<file path="src/rtl/cmd_frame_rx.sv">
// cmd_frame_rx: assembles a SYNC-framed 8-word command block from a byte stream and strobes RCV.
// Define CMD_FRAME_RX_CHECKSUM_EN to append and verify a trailing XOR checksum byte.
module cmd_frame_rx #(
    parameter logic [7:0]  SYNC_BYTE = 8'hA5,
    parameter logic [15:0] TIMEOUT   = 16'd5000,
    parameter int          RCV_LEN   = 8,
    parameter int          RCV_GAP   = 4
) (
    input  logic        clk,
    input  logic        rst,
    input  logic [7:0]  rx_data,
    input  logic        rx_valid,
    output logic [31:0] CMND,
    output logic [31:0] TNO,
    output logic [31:0] TNC,
    output logic [31:0] TOBM,
    output logic [31:0] TNI,
    output logic [31:0] TKI,
    output logic [31:0] TNP,
    output logic [31:0] TKP,
    output logic        RCV,
    output logic        frame_err,
    output logic        overrun
);

    localparam int CMAX = (RCV_LEN > RCV_GAP) ? RCV_LEN : RCV_GAP;
    localparam int CW   = $clog2(CMAX + 1);

`ifdef CMD_FRAME_RX_CHECKSUM_EN
    typedef enum logic [1:0] {S_IDLE, S_PAYLOAD, S_CSUM} rx_state_t;
`else
    typedef enum logic [1:0] {S_IDLE, S_PAYLOAD} rx_state_t;
`endif
    typedef enum logic [1:0] {R_QUIET, R_HIGH, R_GAP} rcv_state_t;

    rx_state_t         state;
    logic [4:0]        byte_cnt;
    logic [15:0]       idle_cnt;
    logic [7:0][31:0]  shadow;
    logic              acc;
`ifdef CMD_FRAME_RX_CHECKSUM_EN
    logic [7:0]        csum;
    logic              csum_bad;
`endif

    rcv_state_t        rstate;
    logic [CW-1:0]     rcv_cnt;
    logic [7:0][31:0]  pend;
    logic              pend_vld;
    logic [7:0][31:0]  words;
    logic              free;

    // Receive FSM: acc / csum_bad are staged one clock so the outputs react at N+1.
    always_ff @(posedge clk) begin
        if (rst) begin
            state     <= S_IDLE;
            byte_cnt  <= '0;
            idle_cnt  <= '0;
            shadow    <= '1;
            acc       <= 1'b0;
            frame_err <= 1'b0;
`ifdef CMD_FRAME_RX_CHECKSUM_EN
            csum      <= '0;
            csum_bad  <= 1'b0;
`endif
        end else begin
            acc <= 1'b0;
`ifdef CMD_FRAME_RX_CHECKSUM_EN
            csum_bad  <= 1'b0;
            frame_err <= csum_bad;
`else
            frame_err <= 1'b0;
`endif
            if (state != S_IDLE && !rx_valid) begin
                if (idle_cnt == TIMEOUT) begin
                    state     <= S_IDLE;
                    idle_cnt  <= '0;
                    frame_err <= 1'b1;
                end else begin
                    idle_cnt <= idle_cnt + 16'd1;
                end
            end
            if (rx_valid) begin
                case (state)
                    S_IDLE: begin
                        if (rx_data == SYNC_BYTE) begin
                            state    <= S_PAYLOAD;
                            byte_cnt <= '0;
                            idle_cnt <= '0;
`ifdef CMD_FRAME_RX_CHECKSUM_EN
                            csum     <= '0;
`endif
                        end
                    end
                    S_PAYLOAD: begin
                        shadow[byte_cnt[4:2]] <= {shadow[byte_cnt[4:2]][23:0], rx_data};
                        byte_cnt <= byte_cnt + 5'd1;
                        idle_cnt <= '0;
`ifdef CMD_FRAME_RX_CHECKSUM_EN
                        csum     <= csum ^ rx_data;
                        if (byte_cnt == 5'd31) state <= S_CSUM;
`else
                        if (byte_cnt == 5'd31) begin
                            state <= S_IDLE;
                            acc   <= 1'b1;
                        end
`endif
                    end
`ifdef CMD_FRAME_RX_CHECKSUM_EN
                    S_CSUM: begin
                        state    <= S_IDLE;
                        idle_cnt <= '0;
                        if (rx_data == csum) acc <= 1'b1;
                        else                 csum_bad <= 1'b1;
                    end
`endif
                    default: state <= S_IDLE;
                endcase
            end
        end
    end

    // The engine can take a frame when quiet or on the last GAP clock.
    assign free = (rstate == R_QUIET) || (rstate == R_GAP && rcv_cnt == '0);

    always_ff @(posedge clk) begin
        if (rst) begin
            rstate   <= R_QUIET;
            rcv_cnt  <= '0;
            RCV      <= 1'b0;
            overrun  <= 1'b0;
            pend     <= '1;
            pend_vld <= 1'b0;
            words    <= '1;
        end else begin
            overrun <= 1'b0;
            if (free && (acc || pend_vld)) begin
                // Older pending frame goes out first; a simultaneous accept takes its place.
                words    <= pend_vld ? pend : shadow;
                RCV      <= 1'b1;
                rstate   <= R_HIGH;
                rcv_cnt  <= CW'(RCV_LEN - 1);
                if (acc && pend_vld) pend <= shadow;
                pend_vld <= acc && pend_vld;
            end else begin
                if (acc) begin
                    pend     <= shadow;
                    pend_vld <= 1'b1;
                    overrun  <= pend_vld;
                end
                case (rstate)
                    R_HIGH: begin
                        if (rcv_cnt == '0) begin
                            RCV     <= 1'b0;
                            rstate  <= R_GAP;
                            rcv_cnt <= CW'(RCV_GAP - 1);
                        end else begin
                            rcv_cnt <= rcv_cnt - 1'b1;
                        end
                    end
                    R_GAP: begin
                        if (rcv_cnt == '0) rstate <= R_QUIET;
                        else               rcv_cnt <= rcv_cnt - 1'b1;
                    end
                    default: ;
                endcase
            end
        end
    end

    assign CMND = words[0];
    assign TNO  = words[1];
    assign TNC  = words[2];
    assign TOBM = words[3];
    assign TNI  = words[4];
    assign TKI  = words[5];
    assign TNP  = words[6];
    assign TKP  = words[7];

endmodule
</file>
<file path="config.mk">
export PLATFORM = ihp-sg13g2
export DESIGN_NAME = cmd_frame_rx
export DESIGN_NICKNAME = d
export VERILOG_FILES = /design/src/rtl/cmd_frame_rx.sv
export SDC_FILE = /design/constraint.sdc
export NUM_CORES = 2
export LEC_CHECK = 0
export BUFFER_PORTS_ARGS = -buffer_cell sg13g2_buf_2
export CORE_MARGIN = 30
export CORE_UTILIZATION = 45
export CTS_CLUSTER_DIAMETER = 120
export DETAILED_ROUTE_END_ITERATION = 8
export GPL_TIMING_DRIVEN = 0
export PLACE_DENSITY = 0.72
export SETUP_SLACK_MARGIN = 0.02
export SYNTH_ARGS = -nofsm -noshare
export SYNTH_HDL_FRONTEND = slang
export SYNTH_SLANG_ARGS = --single-unit
</file>
<file path="constraint.sdc">
create_clock -name clk -period 1.6 [get_ports clk]
set_input_delay 0.08 -clock clk [delete_from_list [all_inputs] [get_ports clk]]
set_output_delay 0.08 -clock clk [all_outputs]
set_load 0.02 [all_outputs]
</file>
=== Word-level counts from Yosys, hierarchy flattened ===
Cells that the tools add are included.

* Register bits after elaboration: 802
* Bits of input ports: 11
* Output and inout bits: 259
* Word-level logic and storage cells: 126

* Add/subtract/negate cells: 3
* Magnitude comparators: 2
* Equality and inequality tests: 14
* Mux-type cells: 37
* Bitwise logic cells: 4
* Reduce and logical (&&, ||, !) cells: 30

{| class="wikitable"
|+ Operator list
! cell !! number
|-
| 2-to-1 mux 256 bit || 4
|-
| bitwise mux 256 bit || 1
|-
| binary-select mux 32 bit (select 3 bit) || 1
|-
| demux 32 bit (select 3 bit) || 1
|-
| 2-to-1 mux 16 bit || 4
|-
| 2-to-1 mux 32 bit || 1
|-
| one-hot mux 16 bit (2 select lines) || 1
|-
| 2-to-1 mux 24 bit || 1
|-
| adder 16 x 1 -> 16 bit, second input constant || 1
|-
| equality test 16 x 13 -> 1 bit, second input constant || 1
|-
| 2-to-1 mux 2 bit || 7
|-
| nonzero test 2 bit || 6
|-
| one-hot mux 5 bit (2 select lines) || 1
|-
| AND reduction 2 bit || 5
|-
| AND reduction 3 bit || 3
|-
| equality test 8 bit, second input constant || 1
|-
| 2-to-1 mux 1 bit || 8
|-
| 2-to-1 mux 4 bit || 2
|-
| one-hot mux 2 bit (2 select lines) || 2
|-
| one-hot mux 4 bit (2 select lines) || 1
|-
| != test 2 bit, second input constant || 3
|-
| OR reduction 3 bit || 2
|-
| adder 5 x 1 -> 5 bit, second input constant || 1
|-
| equality test 5 bit, second input constant || 1
|-
| other kinds (19) || 31
|}

=== Longest topological paths before layout ===
* Word-level depth: 6
* Depth in mapped cells: 11
* Depth with buffers taken out: 5

=== Worst setup path after synthesis ===
No wires, ideal clock.

* Path type: reg-to-reg
* Start: register rcv_cnt[0]
* End: register words (netlist bit CMND[0])
* Setup time: 119 ps
* Arrival time: 1295 ps
* Slack: 186 ps
* Cell stages (with the launch flop): 12
* Buffers on the path: 6
* Period minus slack after synthesis: 1414 ps
* Cells stage by stage: dfrbpq_1 > buf_8 > or4_1 > buf_4 > a21o_1 > buf_4 > nor2_2 > buf_8 > buf_8 > buf_8 > mux2_1 > or2_1

* Word-level cells in the longest chain between the ends: 4

{| class="wikitable"
|+ Ends and longest elaborated chain
! element !! RTL line !! text
|-
| from (decl) || 47 || <nowiki>logic [CW-1:0] rcv_cnt;</nowiki>
|-
| from (signal assigned) || 142 || <nowiki>rcv_cnt <= CW'(RCV_LEN - 1);</nowiki>
|-
| from (signal assigned) || 156 || <nowiki>rcv_cnt <= CW'(RCV_GAP - 1);</nowiki>
|-
| from (signal assigned) || 158 || <nowiki>rcv_cnt <= rcv_cnt - 1'b1;</nowiki>
|-
| logical NOT 4 bit || 124 || <nowiki>assign free = (rstate == R_QUIET) || (rstate == R_GAP && rcv_cnt == '0);</nowiki>
|-
| logical AND 1 bit || 124 ||
|-
| logical OR 1 bit || 124 ||
|-
| logical AND 1 bit || 137 || <nowiki>if (free && (acc || pend_vld)) begin</nowiki>
|-
| to (signal assigned) || 139 || <nowiki>words <= pend_vld ? pend : shadow;</nowiki>
|-
| to (decl) || 50 || <nowiki>logic [7:0][31:0] words;</nowiki>
|}

Every way passes these cells.
A chain may end at the register's enable or synchronous reset.

=== Worst setup path after layout ===
* Start: register state[1]
* End: register shadow[243] (netlist name)

* Word-level cells in the longest chain between the ends: 2

{| class="wikitable"
|+ Ends and longest elaborated chain
! element !! RTL line !! text
|-
| from (decl) || 36 || <nowiki>rx_state_t state;</nowiki>
|-
| from (signal assigned) || 56 || <nowiki>state <= S_IDLE;</nowiki>
|-
| from (signal assigned) || 76 || <nowiki>state <= S_IDLE;</nowiki>
|-
| from (signal assigned) || 87 || <nowiki>state <= S_PAYLOAD;</nowiki>
|-
| equality test 2 x 1 -> 1 bit || 84 || <nowiki>case (state)</nowiki>
|-
| AND reduction 2 bit (no line) || n/a ||
|-
| to (signal, indexed assignment) || 96 || <nowiki>shadow[byte_cnt[4:2]] <= {shadow[byte_cnt[4:2]][23:0], rx_data};</nowiki>
|-
| to (decl) || 39 || <nowiki>logic [7:0][31:0] shadow;</nowiki>
|}

Every way passes these cells.

==> results.yml <==
run_status:
  run_status: "finished, violations left"
  violations: "fanout limit, setup timing"
cts:
  max-clock-path-buffers: 3
  cts_tree: "built"
  cts-htree-levels: 4
  cts.clk_slew.worst_paths_ns: 0.03
  clock-root-buffer: "sg13g2_buf_16"
  cts_buffers: 119
  worstSkewPairLatency_ns: 0.36
  cts_num_sinks: 802
sta:
  drv_fanout: 1
  period_needed_ns: 1.67
  finalHoldWorstSlack_ns: 0.110
  worst_pin_slew_ns: 0.495
  setup_repair_after_global_routing_missed_its_margin: "yes"
  clock-skew-final_ns: 0.0102
  finalSetupViolCount: 52
  setup-tns-final_ns: -1.14
  finalMaxSlewViolations: 0
  timing.fmax_ghz: 0.601
  maxSlewHeadroom_pct: 80.2
  finalCritPeriodShare_pct: 104
  layout_setup_ws_ns: -0.0651
  timing_hold_violations_final: 0
placed_design:
  port_buffers: 259
  detailedPlacementHpwl_mm: 146
  gp_routability_congestion: 0.508
  placement.cell_area_sq_um: 81700
cells_and_area:
  n_antenna_cell: 0
  area_growth_syn_to_layout_pct: 33.3
  nets_final: 5245
  layout.cell_area.non_filler_sq_um: 95200
  most-common-layout-cells: "sg13g2_tiehi, sg13g2_dfrbpq_1, sg13g2_mux2_1"
  layout_commonest_cell: "sg13g2_tiehi"
  ratio_of_cells_with_drive_above_1_in_the_final_layout_pct: 17.9
  nFillCells: 7621
grt:
  grt.overflow.total: 0
  grt_usage_pct: 11.4
  first_global_vias: 31500
  grt_start_max_net_pins: 17
  antenna_found_initial: 2
  global_route_wire_length_before_repair_mm: 266
synthesis:
  synth_area_leaders: "sg13g2_dfrbpq_1, sg13g2_mux2_1, sg13g2_or2_1, sg13g2_a21oi_1, sg13g2_nor2_1"
  synth_cells: 3661
  largest_area_contributor_in_the_netlist: "sg13g2_dfrbpq_1"
  synth_top_area_share_pct: 55.0
  synth-seq-area-share_pct: 55.0
  synth_ff_type: "sg13g2_dfrbpq_1"
  postSynthRegisterBits: 802
  netlist-cell-type-count: 34
  area_of_the_mapped_netlist_sq_um: 71400
  syn_avg_cell_area_sq_um: 19.5
  yosysWarnings: 1
die:
  initial_utilization_pct: 45.2
  die_h_um: 458
  core.rowCount: 105
  design.die.area_sq_um: 210000
  horizontal_extent_of_the_die_um: 458
  ios: 270
  design.core.area_sq_um: 158000
  n_tap_cell: 0
routing:
  routed_wire_length_per_instance_um: 36.4
  routed-wl-metal3_mm: 79.9
  wl_metal2_mm: 97.8
  remaining_drc_errors: 0
  detail-route-antenna-nets: 0
  dr_total_vias: 31900
  metal4_length_mm: 12.4
  detail_route.vias_per_cell: 6.07
  detail_route.iter0.violations: 2228
  drt_pass1_iterations: 5
  detailed_route_wl_mm: 191
pwr:
  power-per-cell-area_nw_per_um2: 454
  ir_worst_vdd_v: 0.0146
  power_leakage_nw: 4730
  total_power_mw: 43.2
worst_setup_path:
  startpoint_type: "flip-flop"
  ff2ff_path_depth: 11
  critPathKind: "flip-flop to flip-flop"
  crit_fanout: 8
  rrSetupSlack_ns: -0.07
  worst_setup_path_end_kind: "flip-flop"
  worstPathRequired_ns: 1.84
  cp_data_arrival_time_ns: 1.90
min_path:
  hold_depth: 3
  min_path_type: "input port to flip-flop"
run:
  drv_cap: 0
## flip-flops by register name, indices dropped and copies added, names as in the netlist
| register | cells |
|---|---|
| rcv_cnt | 4 |
| TOBM | 32 |
| byte_cnt | 5 |
| shadow | 256 |
| frame_err | 1 |
| idle_cnt | 16 |
| TNC | 32 |
| CMND | 32 |
| TNI | 32 |
| TNP | 32 |
| pend | 256 |
| TNO | 32 |
| pend_vld | 1 |
| state | 2 |
| TKI | 32 |
| rstate | 2 |
| overrun | 1 |
| RCV | 1 |
| acc | 1 |
| TKP | 32 |
## critical path: stages (launching register included)
cell and delay, ns:
sg13g2_dfrbpq_1 0.17, sg13g2_buf_1 0.10, sg13g2_nand3b_1 0.11, sg13g2_buf_2 0.10
sg13g2_buf_4 0.08, sg13g2_buf_4 0.10, sg13g2_nor3_1 0.11, sg13g2_buf_2 0.15
sg13g2_buf_2 0.15, sg13g2_buf_1 0.23, sg13g2_a21oi_1 0.12, sg13g2_or2_1 0.12
## kinds of logic (layout without fill, tap and decap cells)
kind of cell | Yosys count | in the layout | synth area share, %
simple gates | 1318 | 1318 | 15.8
flops | 802 | 802 | 55.0
mux | 654 | 654 | 16.8
compound gates | 488 | 488 | 6.38
buf+inv | 380 | 1164 | 5.64
xor+xnor | 18 | 18 | 0.366
other cells | 1 | 802 | 0.0102
## layer usage
layer	vias to the layer above	share of wire, %	GRT usage, %
Metal1	15500	-	-
Metal2	15000	51	27.9
Metal3	1242	42	17.3
Metal4	42	6.5	1.12
Metal5	-	0.33	0.121
## cell usage after synthesis (5+ instances only)
master / n
sg13g2_dfrbpq_1: 802
sg13g2_mux4_1: 5
sg13g2_nand3b_1: 12
sg13g2_inv_1: 24
sg13g2_o21ai_1: 79
sg13g2_nor4_1: 8
sg13g2_mux2_1: 649
sg13g2_xor2_1: 12
sg13g2_and2_1: 15
sg13g2_buf_4: 48
sg13g2_nor3_1: 272
sg13g2_nand3_1: 11
sg13g2_and3_1: 5
sg13g2_buf_1: 199
sg13g2_a21oi_1: 364
sg13g2_xnor2_1: 6
sg13g2_a21o_1: 6
sg13g2_a221oi_1: 10
sg13g2_nor2b_1: 9
sg13g2_nand4_1: 12
sg13g2_buf_2: 56
sg13g2_nand2_1: 72
sg13g2_or2_1: 478
sg13g2_nor2_1: 370
sg13g2_nand2b_1: 47
sg13g2_a22oi_1: 28
sg13g2_buf_8: 53
## worst paths after layout
kind,startpoint,to
setup / recovery,state[1]$_SDFF_PP0_,shadow[243]$_SDFFE_PP1P_
hold / removal,rx_data[3],shadow[99]$_SDFFE_PP1P_
setup reg to reg,state[1]$_SDFF_PP0_,shadow[243]$_SDFFE_PP1P_
hold reg to reg,rcv_cnt[3]$_SDFFE_PP0P_,rcv_cnt[3]$_SDFFE_PP0P_
## layout make-up
| cell class | count | area [sq um] | area share, % |
|---|---|---|---|
| inverter | 24 | 131 | 0.137 |
| tie | 802 | 5820 | 6.12 |
| timing repair buffer | 673 | 10200 | 10.7 |
| multi-input combinational | 2478 | 29200 | 30.7 |
| clock buffer | 131 | 5940 | 6.24 |
| clock inverter | 2 | 10.9 | 0.0114 |
| buffer | 334 | 4620 | 4.86 |
| sequential | 802 | 39300 | 41.3 |
## repair_timing
item	4_1_cts	5_1_grt
endpoints found under the hold margin	4	0
pin swaps	9	6
setup buffers	82	33
hold buffers	4	0
resized for setup	557	210
setup endpoints to repair	728	706
## where the power goes
part	internal [mW]	switching [mW]
Clock	11.9	6.19
Combinational	0.118	0.645
Sequential	24.4	0.000297
## metrics by stage
stage	setup slack [ns]	cells	util, %
6_report	-0.0651	5246	60.3
4_1_cts	-0.0915	5226	59.0
2_1_floorplan	0.186	4462	-
5_1_grt	-0.150	5246	60.3
3_5_place_dp	-0.802	5017	51.7
3_3_place_gp	-0.226	4721	50.4
Note: power is estimated with default switching activity, not from simulation.
